## src/rtl/prog_loader_pkg.sv

```systemverilog
// Shared types and constants for the serial program loader.
// State encoding plus byte/lane geometry used by loader and assembler.
package prog_loader_pkg;

    localparam int BYTE_W = 8;
    localparam int LANES  = 4;
    localparam int LANE_W = 2;

    localparam logic [LANE_W-1:0] LAST_LANE = LANE_W'(LANES - 1);

    typedef enum logic [2:0] {
        S_IDLE,
        S_COUNT,
        S_DATA,
        S_WRITE,
        S_CHECK,
        S_RUN,
        S_ERROR
    } state_t;

endpackage

```

## src/rtl/prog_loader_byte_assembler.sv

```systemverilog
// Packs accepted bytes into a word, little-endian (first byte -> bits 7:0).
// Ports: clk, rst, clear (restart lane 0), load (byte accepted), byte_in,
//        last (current byte completes the word), word_next (word incl. byte_in).
module byte_assembler
    import prog_loader_pkg::*;
#(
    parameter int WIDTH = 32
) (
    input  logic              clk,
    input  logic              rst,
    input  logic              clear,
    input  logic              load,
    input  logic [BYTE_W-1:0] byte_in,
    output logic              last,
    output logic [WIDTH-1:0]  word_next
);

    logic [LANE_W-1:0] lane;
    logic [WIDTH-1:0]  word;

    // Shifting in from the top leaves the first byte in lane 0 once full.
    assign word_next = {byte_in, word[WIDTH-1:BYTE_W]};
    assign last      = (lane == LAST_LANE);

    always_ff @(posedge clk) begin
        if (rst) begin
            lane <= '0;
            word <= '0;
        end else if (clear) begin
            lane <= '0;
            word <= '0;
        end else if (load) begin
            lane <= lane + 1'b1;
            word <= word_next;
        end
    end

endmodule

```

## src/rtl/prog_loader.sv

```systemverilog
// Serial program loader: byte stream -> program memory writes, then
// checksum check and CPU reset release.
// Ports: clk, rst, start, byte_in/byte_valid/byte_ready (byte stream),
//        mem_wen/mem_add/mem_wdata (memory write port), cpu_rst, done, err.
module prog_loader
    import prog_loader_pkg::*;
#(
    parameter int WIDTH     = 32,
    parameter int ADD_WIDTH = 8,
    parameter int DEPTH     = 256
) (
    input  logic                 clk,
    input  logic                 rst,
    input  logic                 start,
    input  logic [BYTE_W-1:0]    byte_in,
    input  logic                 byte_valid,
    output logic                 byte_ready,
    output logic                 mem_wen,
    output logic [ADD_WIDTH-1:0] mem_add,
    output logic [WIDTH-1:0]     mem_wdata,
    output logic                 cpu_rst,
    output logic                 done,
    output logic                 err
);

    // One extra bit so a full-depth load (N=0 -> DEPTH) needs no wrap.
    localparam logic [ADD_WIDTH:0] FULL = (ADD_WIDTH+1)'(DEPTH);

    state_t state, next;

    logic [ADD_WIDTH:0] n;
    logic [ADD_WIDTH:0] idx;
    logic [BYTE_W-1:0]  csum;
    logic               accept;
    logic               last;
    logic [WIDTH-1:0]   word_next;
    logic               asm_clear;
    logic               asm_load;
    logic               word_done;

    assign accept    = byte_valid && byte_ready;
    assign asm_clear = (state == S_COUNT) && accept;
    assign asm_load  = (state == S_DATA) && accept;
    assign word_done = asm_load && last;

    byte_assembler #(
        .WIDTH(WIDTH)
    ) u_asm (
        .clk      (clk),
        .rst      (rst),
        .clear    (asm_clear),
        .load     (asm_load),
        .byte_in  (byte_in),
        .last     (last),
        .word_next(word_next)
    );

    always_ff @(posedge clk) begin
        if (rst) state <= S_IDLE;
        else     state <= next;
    end

    always_comb begin
        next       = state;
        byte_ready = 1'b0;
        unique case (state)
            S_IDLE: begin
                if (start) next = S_COUNT;
            end
            S_COUNT: begin
                byte_ready = 1'b1;
                if (accept) next = S_DATA;
            end
            S_DATA: begin
                byte_ready = 1'b1;
                if (accept && last) next = S_WRITE;
            end
            S_WRITE: begin
                next = (idx == n - 1'b1) ? S_CHECK : S_DATA;
            end
            S_CHECK: begin
                byte_ready = 1'b1;
                if (accept) next = (byte_in == csum) ? S_RUN : S_ERROR;
            end
            S_RUN: begin
                if (start) next = S_COUNT;
            end
            S_ERROR: begin
                if (start) next = S_COUNT;
            end
            default: next = S_IDLE;
        endcase
    end

    // Memory port and status flags are registered off the next state so
    // they line up with the state they describe.
    always_ff @(posedge clk) begin
        if (rst) begin
            n         <= '0;
            idx       <= '0;
            csum      <= '0;
            mem_wen   <= 1'b0;
            mem_add   <= '0;
            mem_wdata <= '0;
            cpu_rst   <= 1'b1;
            done      <= 1'b0;
            err       <= 1'b0;
        end else begin
            mem_wen <= word_done;
            if (word_done) begin
                mem_add   <= idx[ADD_WIDTH-1:0];
                mem_wdata <= word_next;
            end
            if (asm_clear) begin
                n    <= (byte_in == '0) ? FULL : (ADD_WIDTH+1)'(byte_in);
                idx  <= '0;
                csum <= byte_in;
            end
            if (asm_load) csum <= csum ^ byte_in;
            if (state == S_WRITE) idx <= idx + 1'b1;
            cpu_rst <= (next != S_RUN);
            done    <= (next == S_RUN);
            err     <= (next == S_ERROR);
        end
    end

endmodule

```

## config.mk

```make
export PLATFORM = ihp-sg13g2
export DESIGN_NAME = prog_loader
export DESIGN_NICKNAME = d
export VERILOG_FILES = /design/src/rtl/prog_loader_pkg.sv /design/src/rtl/prog_loader_byte_assembler.sv /design/src/rtl/prog_loader.sv
export SDC_FILE = /design/constraint.sdc
export NUM_CORES = 1
export LEC_CHECK = 0
export CORE_ASPECT_RATIO = 1.5
export CORE_MARGIN = 18
export CORE_UTILIZATION = 58
export DETAILED_ROUTE_END_ITERATION = 8
export DONT_BUFFER_PORTS = 1
export PLACE_DENSITY = 0.78
export SKIP_LAST_GASP = 1
export SYNTH_ARGS = -nofsm -noshare
export SYNTH_HDL_FRONTEND = slang
export SYNTH_SLANG_ARGS = --single-unit
```

## constraint.sdc

```tcl
create_clock -name clk -period 1.95 [get_ports clk]
set_input_delay 0.585 -clock clk [delete_from_list [all_inputs] [get_ports clk]]
set_output_delay 0.585 -clock clk [all_outputs]
set_load 0.03 [all_outputs]
```

Word-level counts from Yosys, hierarchy flattened
Cells that the tools add are included. Widths: inputs -> output; s select.

$add $sub $neg: 3. Bitwise operators: 1. Mux-type cells: 13. Equality and inequality tests: 12. Reductions and logical operators: 12.

Operator list (count): $mux 9 (3); $mux 8 (2); $eq 3x3->1 const B (5); $mux 3 (5); $pmux 3 s5 (1); $add 9x1->9 const B (1); $eq 9x9->1 (1); $sub 9x1->9 const B (1); $eq 8x8->1 (1); $logic_not 8->1 (1); $xor 8x8->8 (1); $eq 3x2->1 const B (2); $reduce_or 3->1 (2); $logic_and 1x1->1 (5); $reduce_bool 2->1 (2); $eq 3x1->1 const B (1); $logic_not 3->1 (1); $ne 3x3->1 const B (1); $add 2x1->2 const B (1); $eq 2x2->1 const B (1); $mux 2 (1); $reduce_or 2->1 (1); $mux 1 (1).

Word-level logic and storage cells: 53. Bits in registers: 107. Output and inout bits: 45.

Longest topological paths before layout
Gate-level depths: netlist of run 1.

Depth in word-level cells: 8. Mapped depth: 9.

Cells and area by module
Synthesis of run 1 repeated with hierarchy kept, for this count alone.

Cells, all modules: 556. Area total of the unflattened synthesis: 9131.4 sq um.

By module, submodules not included: prog_loader (sequential area each 3576.2 sq um, cells each 433, area an instance 6760.0 sq um, instances 1); byte_assembler (sequential area each 1273.7 sq um, cells each 123, area an instance 2371.4 sq um, instances 1).

Worst setup path before layout of run 1
OpenSTA, ideal clock, no wires.

Path kind: in2reg. Start point: input port byte_in[3]. End point: register state[1]. Data required time: 1.831 ns. Stages: 7. Arrival time: 1.349 ns. Slack: 0.482 ns. Buffers on the path: 1. Path through: buf_2 -> xor2_1 -> nor4_1 -> nand2_1 -> a221oi_1 -> nor2_1 -> a21o_1.

Word-level cells in the longest chain between the ends: 4.

Ends and longest elaborated chain: start, declared (line prog_loader.sv:15) `input logic [BYTE_W-1:0] byte_in,`; $eq 8x8->1 (line prog_loader.sv:83) `if (accept) next = (byte_in == csum) ? S_RUN : S_ERROR;`; $mux 2 (line prog_loader.sv:83); $mux 3 (line prog_loader.sv:83); $pmux 3 s5 (line prog_loader.sv:66) `unique case (state)`; end signal, assigned (line prog_loader.sv:60) `else state <= next;`; end, declared (line prog_loader.sv:29) `state_t state, next;`.

Every way passes these cells. A chain may end at the register's enable or synchronous reset.

Final worst setup path of run 1
Start point: register state[1]. End point: output port byte_ready.

Word-level cells in the longest chain between the ends: 3. Elaborated cells on any way between the ends: 5.

Ends and longest elaborated chain: $eq 3x1->1, or another cell as far along (line prog_loader.sv:66); $reduce_or 3->1 (no line) (*); $mux 1 (*) (line prog_loader.sv:66); end, declared (line prog_loader.sv:17) `output logic byte_ready,`.

Every way passes the cells marked *; elsewhere a longest branch is shown, timed or not.

==> results.json, run 1 <==
{
  "cts_tree": "built",
  "finalWorstSetupSlack_ns": 0.325,
  "initial_core_util_pct": 58.7,
  "nets": 666,
  "fin_skew_ns": 0.00812,
  "p_per_area_nw_per_um2": 472,
  "tns_ns": 0,
  "finalCriticalPeriod_ns": 1.62,
  "grt_pass1_vias": 3769,
  "dr.pass1.iters": 4,
  "path_class": "reg -> out",
  "die_w_um": 137,
  "synth_top_area_share_pct": 54.2,
  "critPathLaunchType": "register",
  "finalSetupViolCount": 0,
  "grt_antenna_before_repair": 0,
  "htreeDepth": 4,
  "die_y_um": 188,
  "drv_cap": 0,
  "grt_util_all_layers_pct": 8.59,
  "synthCells": 555,
  "status": "complete, but fails checks",
  "worst_pin_slew_ns": 0.436,
  "route.detailed.drc": 0,
  "num-fill-cells": 756,
  "cts_setup_buffers": 0,
  "grt_start_max_net_pins": 74,
  "rsz0062_at_grt": "false",
  "ys_ff_latch": 99,
  "ctsResizeCount": 0,
  "grt_pass1_wl_mm": 25.3,
  "row_count": 40,
  "wl_metal3_mm": 5.18,
  "place.gp.congestion": 0.471,
  "drv_fanout": 1,
  "postLayoutCoreUtil_pct": 66.8,
  "clkTransAtPathRegs_ns": 0.03,
  "drt_wl_total_mm": 15.5,
  "ys_types": 32,
  "required_ns": 1.36,
  "crit_fanout": 8,
  "layout_common_cells": "161 x nand2_1, 99 x dfrbpq_1, 99 x tiehi",
  "diodes": 0,
  "viasPerCell": 5.83,
  "relSlewSlack_pct": 82.6,
  "clock_latency_ns": 0.30,
  "yosysTopAreaCell": "dfrbpq_1",
  "synth_flop_cell": "dfrbpq_1",
  "ios": 57,
  "drt_iter0_drc": 181,
  "synth_area_leaders": "dfrbpq_1 54%, nand2_1 13%, a21oi_1 9.6%",
  "nWellTaps": 0,
  "whs_ns": 0.291,
  "violations": "max-fanout violations",
  "power.leakage_nw": 364,
  "wl_per_cell_um": 23.3,
  "syn_area_per_cell_um2": 16.1,
  "drv_slew": 0,
  "final_common_cell": "nand2_1",
  "cts-root-buf": "buf_8",
  "ant_nets": 0,
  "core_um2": 15200,
  "pre_cts_slack_ns": 0.234,
  "dp_hpwl_mm": 11.7,
  "end_kind": "primary output",
  "syn-cell-area_um2": 8950,
  "wl_metal4_um": 745,
  "dr.max_layer_used": "Metal4",
  "final_layout_size_suffix_gt1_share_pct": 3.61,
  "arrival_ns": 1.04,
  "numCtsBuffers": 17,
  "cts_buffer_depth": 2,
  "num_vias": 3876,
  "io_buffers": 0,
  "syn_to_final_growth_pct": 13.7,
  "ys_seq_area_share_pct": 54.2,
  "hold_viol_final": 0,
  "post-route-period-util_pct": 83.3,
  "dieArea_um2": 25900,
  "wl_metal2_mm": 9.59,
  "cts_sinks": 99,
  "irDropWorstVdd_mv": 7.96,
  "grt-ovfl-total": 0,
  "synth_warnings": 1,
  "hp-class": "reg -> reg",
  "cts_hold_buf": 0,
  "fmax_ghz": 0.615
}
## metrics by stage
step                total power [W]  instances  cell area (um^2)
floorplan                   0.00297        653              9660
global placement            0.00296        635              9360
detailed placement          0.00297        635              9360
CTS                         0.00482        665             10200
global route                0.00492        665             10200
finish                      0.00480        665             10200
## worst max-delay path: stages, from the launching register on
cell and delay, ns:
dfrbpq_1 0.19, buf_1 0.17, xnor2_1 0.10, a21oi_1 0.28
## flip-flops by register name (all words and copies together), names as in the netlist, 2 cells and up
register / flops
u_asm.lane: 2
csum: 8
mem_wdata: 32
idx: 9
state: 3
u_asm.word: 24
mem_add: 8
n: 9
## cell usage after synthesis, types with 2 or more instances
cell type / n
or4_1: 3
nor2_1: 37
xnor2_1: 6
nor4_1: 10
buf_2: 21
mux2_1: 2
and2_1: 4
buf_8: 7
buf_1: 19
inv_1: 6
nor2b_2: 2
nor3_1: 4
buf_4: 6
nand2_1: 161
a21o_1: 4
and3_1: 8
a22oi_1: 8
nand4_1: 4
a21oi_1: 95
dfrbpq_1: 99
nand2b_1: 5
xor2_1: 11
nand3_1: 7
nor2b_1: 7
nand3b_1: 3
o21ai_1: 10
## worst paths after layout
| check | from | end | slack (ns) | depth (start not counted) |
|---|---|---|---|---|
| max reg2reg | state[1] | u_asm.word[28] | 0.47 | 8 |
| min reg2reg | u_asm.word[9] | mem_wdata[1] | 0.29 | 2 |
| max | state[1] | byte_ready | 0.33 | 3 |
| min | u_asm.word[9] | mem_wdata[1] | 0.29 | 2 |
## report_power, final
group / switching, W / internal, W / total [W]
clock: 0.000603 / 0.00125 / 0.00185
sequential: 0.0000176 / 0.00278 / 0.00280
combinational: 0.000100 / 0.0000523 / 0.000153
## routing by layer
layer   vias to the layer above  global-route usage, %
Metal2                     1727                   26.0
Metal4                        0                  0.483
Metal5                        -                      0
Metal3                      119                   10.0
Metal1                     2030                      -
## cells by family after synthesis
| group | after synthesis | share of synthesized area (%) |
|---|---|---|
| flops | 99 | 54.2 |
| simple gates | 258 | 23.2 |
| xor+xnor | 17 | 2.76 |
| buf+inv | 59 | 6.85 |
| other cells | 1 | 0.0811 |
| compound gates | 119 | 12.5 |
| mux | 2 | 0.405 |
## layout make-up
cell class	instances	area [um^2]	area share, %
clock buffer	17	749	7.36
clock inverter	13	70.8	0.695
inverter	6	32.7	0.321
multi-input combinational	396	3480	34.2
sequential	99	4850	47.7
tie	99	719	7.06
timing repair buffer	35	274	2.69
Power figures use the tool's default switching activity.
==> run 2: changes to the inputs <==
clock period = 1.6 ns   (was 1.95 ns; I/O delays follow)
==> run 2 against run 1 <==
  * The flow still finishes with violations (max-fanout violations)
  * Combinational power grew 24%
  * Critical endpoint unchanged
  * Register-to-register slack lost 0.16 ns
  * Highest routed layer is now Metal5
  * Routed wire length shrank 0.43%
  * Flip-flop and latch count is the same
  * Clock power grew 22%
==> results.json, run 2 (synthesis gave the netlist of run 1 again) <==
{
  "final_common_cell": "nand2_1",
  "nets": 670,
  "reg_top3": "mem_wdata: 32 flops, u_asm.word: 24 flops",
  "largest-register": "mem_wdata",
  "dr.pass1.iters": 4,
  "critPathSlowestCell": "dfrbpq_1",
  "hp-class": "in -> reg",
  "nWellTaps": 0,
  "initial_core_util_pct": 58.7,
  "crit_buf_inv": 2,
  "startpoint": "state[1]",
  "pre_cts_slack_ns": 0.118,
  "grt-ovfl-total": 0,
  "drv_fanout": 1,
  "ant_nets": 0,
  "critPathMaxStageDelay_ns": 0.18,
  "cts_tree": "built",
  "power.leakage_nw": 357,
  "syn_to_final_growth_pct": 14.2,
  "num-fill-cells": 760,
  "post-route-period-util_pct": 89.3,
  "num_vias": 3860,
  "drv_slew": 0,
  "hold_start": "rst",
  "required_ns": 1.12,
  "grt_pass1_vias": 3799,
  "cts_buffer_depth": 2,
  "hold_viol_final": 0,
  "cp_cell_sequence": "buf_1, inv_1, a21oi_1, a21oi_2",
  "cts_sinks": 99,
  "finalSetupViolCount": 0,
  "dp_hpwl_mm": 11.6,
  "htreeDepth": 4,
  "crit_family": "compound AO/OA/AOI/OAI gates",
  "crit_fanout": 8,
  "wl_per_cell_um": 23.1,
  "violations": "max-fanout violations",
  "row_count": 40,
  "fmax_ghz": 0.700,
  "grt_start_max_net_pins": 74,
  "path_class": "reg -> out",
  "tns_ns": 0,
  "die_w_um": 137,
  "drv_cap": 0,
  "p_per_area_nw_per_um2": 572,
  "clkTransAtPathRegs_ns": 0.03,
  "end_kind": "primary output",
  "diodes": 0,
  "r2r_start": "state[0]",
  "status": "complete, but fails checks",
  "core_um2": 15200,
  "arrival_ns": 0.95,
  "irDropWorstVdd_mv": 6.66,
  "numCtsBuffers": 17,
  "die_y_um": 188,
  "fin_skew_ns": 0.00653,
  "grt_util_all_layers_pct": 8.46,
  "finalCriticalPeriod_ns": 1.43,
  "grt_pass1_wl_mm": 24.8,
  "worst_pin_slew_ns": 0.282,
  "place.gp.congestion": 0.470,
  "drt_wl_total_mm": 15.5,
  "cts-root-buf": "buf_8",
  "grt_antenna_before_repair": 0,
  "cts_setup_buffers": 0,
  "critPathLaunchType": "register",
  "clock_latency_ns": 0.30,
  "route.detailed.drc": 0,
  "cts_hold_buf": 0,
  "dieArea_um2": 25900,
  "layout_common_cells": "161 x nand2_1, 99 x dfrbpq_1, 99 x tiehi",
  "largest_register_ffs": 32,
  "drt_iter0_drc": 220,
  "viasPerCell": 5.77,
  "ios": 57,
  "io_buffers": 0,
  "finalWorstSetupSlack_ns": 0.171,
  "relSlewSlack_pct": 88.7,
  "rsz0062_at_grt": "false",
  "final_layout_size_suffix_gt1_share_pct": 4.04,
  "whs_ns": 0.239
}
[run 2: layer usage]
layer   vias up  part of all wire, %  routed length (um)  GRT usage, %
Metal5        -                0.091                  14             0
Metal4        5                  6.1                 938         0.644
Metal3      113                   34                5280          10.2
Metal2     1708                   60                9210          25.0
Metal1     2034                    -                   -             -
[run 2: stage by stage]
stage	area [um^2]	total power, W	utilization (%)	instances
global placement	9400	0.00361	61.7	639
floorplan	9660	0.00362	-	653
global route	10200	0.00598	67.1	669
detailed placement	9400	0.00362	61.7	639
CTS	10200	0.00588	67.0	669
finish	10200	0.00585	67.1	669
[run 2: cell type report]
type / instances / area [um^2] / share of cell area [%]
clock buffer: 17 / 749 / 7.33
multi-input combinational: 396 / 3490 / 34.1
tie: 99 / 719 / 7.03
clock inverter: 13 / 70.8 / 0.692
timing repair buffer: 39 / 318 / 3.11
sequential: 99 / 4850 / 47.4
inverter: 6 / 32.7 / 0.319
[run 2: timing repair]
action                     CTS  global route
resized for setup            0             1
hold endpoints to repair     0             0
setup endpoints to repair    0             1
[run 2: final timing paths]
path                         end  slack [ns]  cells past startpoint
setup / recovery      byte_ready        0.17                      4
hold / removal     mem_wdata[20]        0.24                      1
setup reg to reg  u_asm.word[23]        0.31                      7
hold reg to reg     mem_wdata[0]        0.30                      2
[run 2: where the power goes]
part	switching, W	internal [W]
Sequential	0.0000207	0.00339
Clock	0.000732	0.00152
Combinational	0.000122	0.0000662
Total	0.000875	0.00497
==> run 3: changes to the inputs <==
ABC_CLOCK_PERIOD_IN_PS = 1600   (was unset)
CTS_BUF_LIST = sg13g2_buf_16   (was unset)
SKIP_LAST_GASP = unset   (was 1)
==> run 3 against run 2 <==
  * The flow still finishes with violations (max-fanout violations)
  * Clock-buffer cell count is the same
  * Power rose by 0.68%
  * Hold slack improved by 0.055 ns
  * Critical path depth stayed put
  * Routed wire length decreased by 0.17%
  * Sequential power barely moved
  * Non-clock buffer count did not move
  * Largest power group unchanged
==> results.json, run 3 (synthesis gave the netlist of run 1 again) <==
{
  "required_ns": 1.12,
  "ant_nets": 0,
  "fmax_ghz": 0.690,
  "grt-ovfl-total": 0,
  "finalCriticalPeriod_ns": 1.45,
  "io_buffers": 0,
  "core_um2": 15200,
  "crit_buf_inv": 2,
  "placed_cell_area_um2": 9400,
  "fin_skew_ns": 0.00737,
  "diodes": 0,
  "nets": 670,
  "place.gp.congestion": 0.470,
  "row_count": 40,
  "die_w_um": 137,
  "viasPerCell": 5.79,
  "cts_buffer_depth": 2,
  "largest_register_ffs": 32,
  "dieArea_um2": 25900,
  "dp_hpwl_mm": 11.6,
  "largest-register": "mem_wdata",
  "ctsResizeCount": 0,
  "grt_pass1_vias": 3797,
  "end_kind": "primary output",
  "cts_tree": "built",
  "critPathSlowestCell": "a21oi_1",
  "relSlewSlack_pct": 86.8,
  "clkTransAtPathRegs_ns": 0.03,
  "num_vias": 3876,
  "tns_ns": 0,
  "final_layout_size_suffix_gt1_share_pct": 3.89,
  "cts_sinks": 99,
  "initial_core_util_pct": 58.7,
  "clock_latency_ns": 0.22,
  "path_class": "reg -> out",
  "cts_setup_buffers": 0,
  "nWellTaps": 0,
  "reg_top3": "mem_wdata: 32 flops, u_asm.word: 24 flops",
  "drv_slew": 0,
  "grt_util_all_layers_pct": 8.45,
  "cp_cell_sequence": "buf_1, inv_1, a21oi_1, a21oi_1",
  "syn_to_final_growth_pct": 14.4,
  "p_per_area_nw_per_um2": 575,
  "drt_wl_total_mm": 15.4,
  "drv_fanout": 1,
  "arrival_ns": 0.97,
  "drv_cap": 0,
  "hp-class": "reg -> reg",
  "post-route-period-util_pct": 90.5,
  "crit_family": "compound AO/OA/AOI/OAI gates",
  "hold_viol_final": 0,
  "cts-root-buf": "buf_16",
  "numCtsBuffers": 17,
  "grt_start_max_net_pins": 74,
  "wl_per_cell_um": 23.1,
  "status": "complete, but fails checks",
  "drt_iter0_drc": 219,
  "critPathLaunchType": "register",
  "irDropWorstVdd_mv": 6.62,
  "power.leakage_nw": 357,
  "cts_hold_buf": 0,
  "design_area_um2": 10200,
  "crit_fanout": 8,
  "htreeDepth": 4,
  "violations": "max-fanout violations",
  "crit_path_frequent_cell": "a21oi_1",
  "layout_common_cells": "161 x nand2_1, 99 x dfrbpq_1, 99 x tiehi",
  "grt_antenna_before_repair": 0,
  "rsz0062_at_grt": "false",
  "route.detailed.drc": 0,
  "worst_pin_slew_ns": 0.331,
  "grt_pass1_wl_mm": 24.8,
  "ios": 57,
  "critPathMaxStageDelay_ns": 0.28,
  "die_y_um": 188,
  "final_common_cell": "nand2_1",
  "postLayoutCoreUtil_pct": 67.2,
  "finalSetupViolCount": 0,
  "dr.pass1.iters": 4
}
-- run 3: changes by cell type in the layout (fill, tap and decap cells not counted) --
| cell | previous run | this run |
|---|---|---|
| a21oi_1 | 94 | 95 |
| buf_8 | 2 | 1 |
| a21oi_2 | 2 | 1 |
| buf_16 | 16 | 17 |
-- run 3: power by group --
group          total, W  internal (W)  switching [W]
sequential      0.00341       0.00339      0.0000207
clock           0.00229       0.00156       0.000733
combinational  0.000188     0.0000655       0.000122
total           0.00589       0.00501       0.000876
-- run 3: cell type report --
type	count	area (um^2)
multi-input combinational	396	3480
sequential	99	4850
tie	99	719
timing repair buffer	39	318
inverter	6	32.7
fill	754	5000
clock inverter	13	70.8
clock buffer	17	771
-- run 3: per-stage QoR --
stage               instances  power, W  setup WS (ns)  hold WS, ns
floorplan                 653   0.00362          0.237        0.273
global placement          639   0.00361          0.147        0.277
detailed placement        639   0.00362          0.118        0.284
CTS                       669   0.00591          0.143        0.294
global route              669   0.00602         0.0666        0.306
finish                    669   0.00589          0.152        0.294
-- run 3: final timing paths --
| path | start | to | slack (ns) | cells past startpoint |
|---|---|---|---|---|
| worst min register to register | u_asm.word[8] | mem_wdata[0] | 0.29 | 2 |
| worst max register to register | state[0] | u_asm.word[23] | 0.31 | 7 |
| worst max-delay path | state[1] | byte_ready | 0.15 | 4 |
| worst min-delay path | u_asm.word[8] | mem_wdata[0] | 0.29 | 2 |
-- run 3: per-layer routing --
metal / track usage, % / wire length (um) / up-vias / share of wire (%)
Metal4: 0.644 / 851 / 0 / 5.5
Metal3: 10.2 / 5270 / 116 / 34
Metal1: - / - / 2033 / -
Metal5: 0 / 0 / - / 0
Metal2: 25.0 / 9310 / 1727 / 60
-- run 3: worst reg2reg max path: cells and delay by family (launching register included) --
kind            cells  stage delay [ns]
compound gates      1             0.08
buf+inv             3             0.47
flops               1             0.24
simple gates        3             0.36
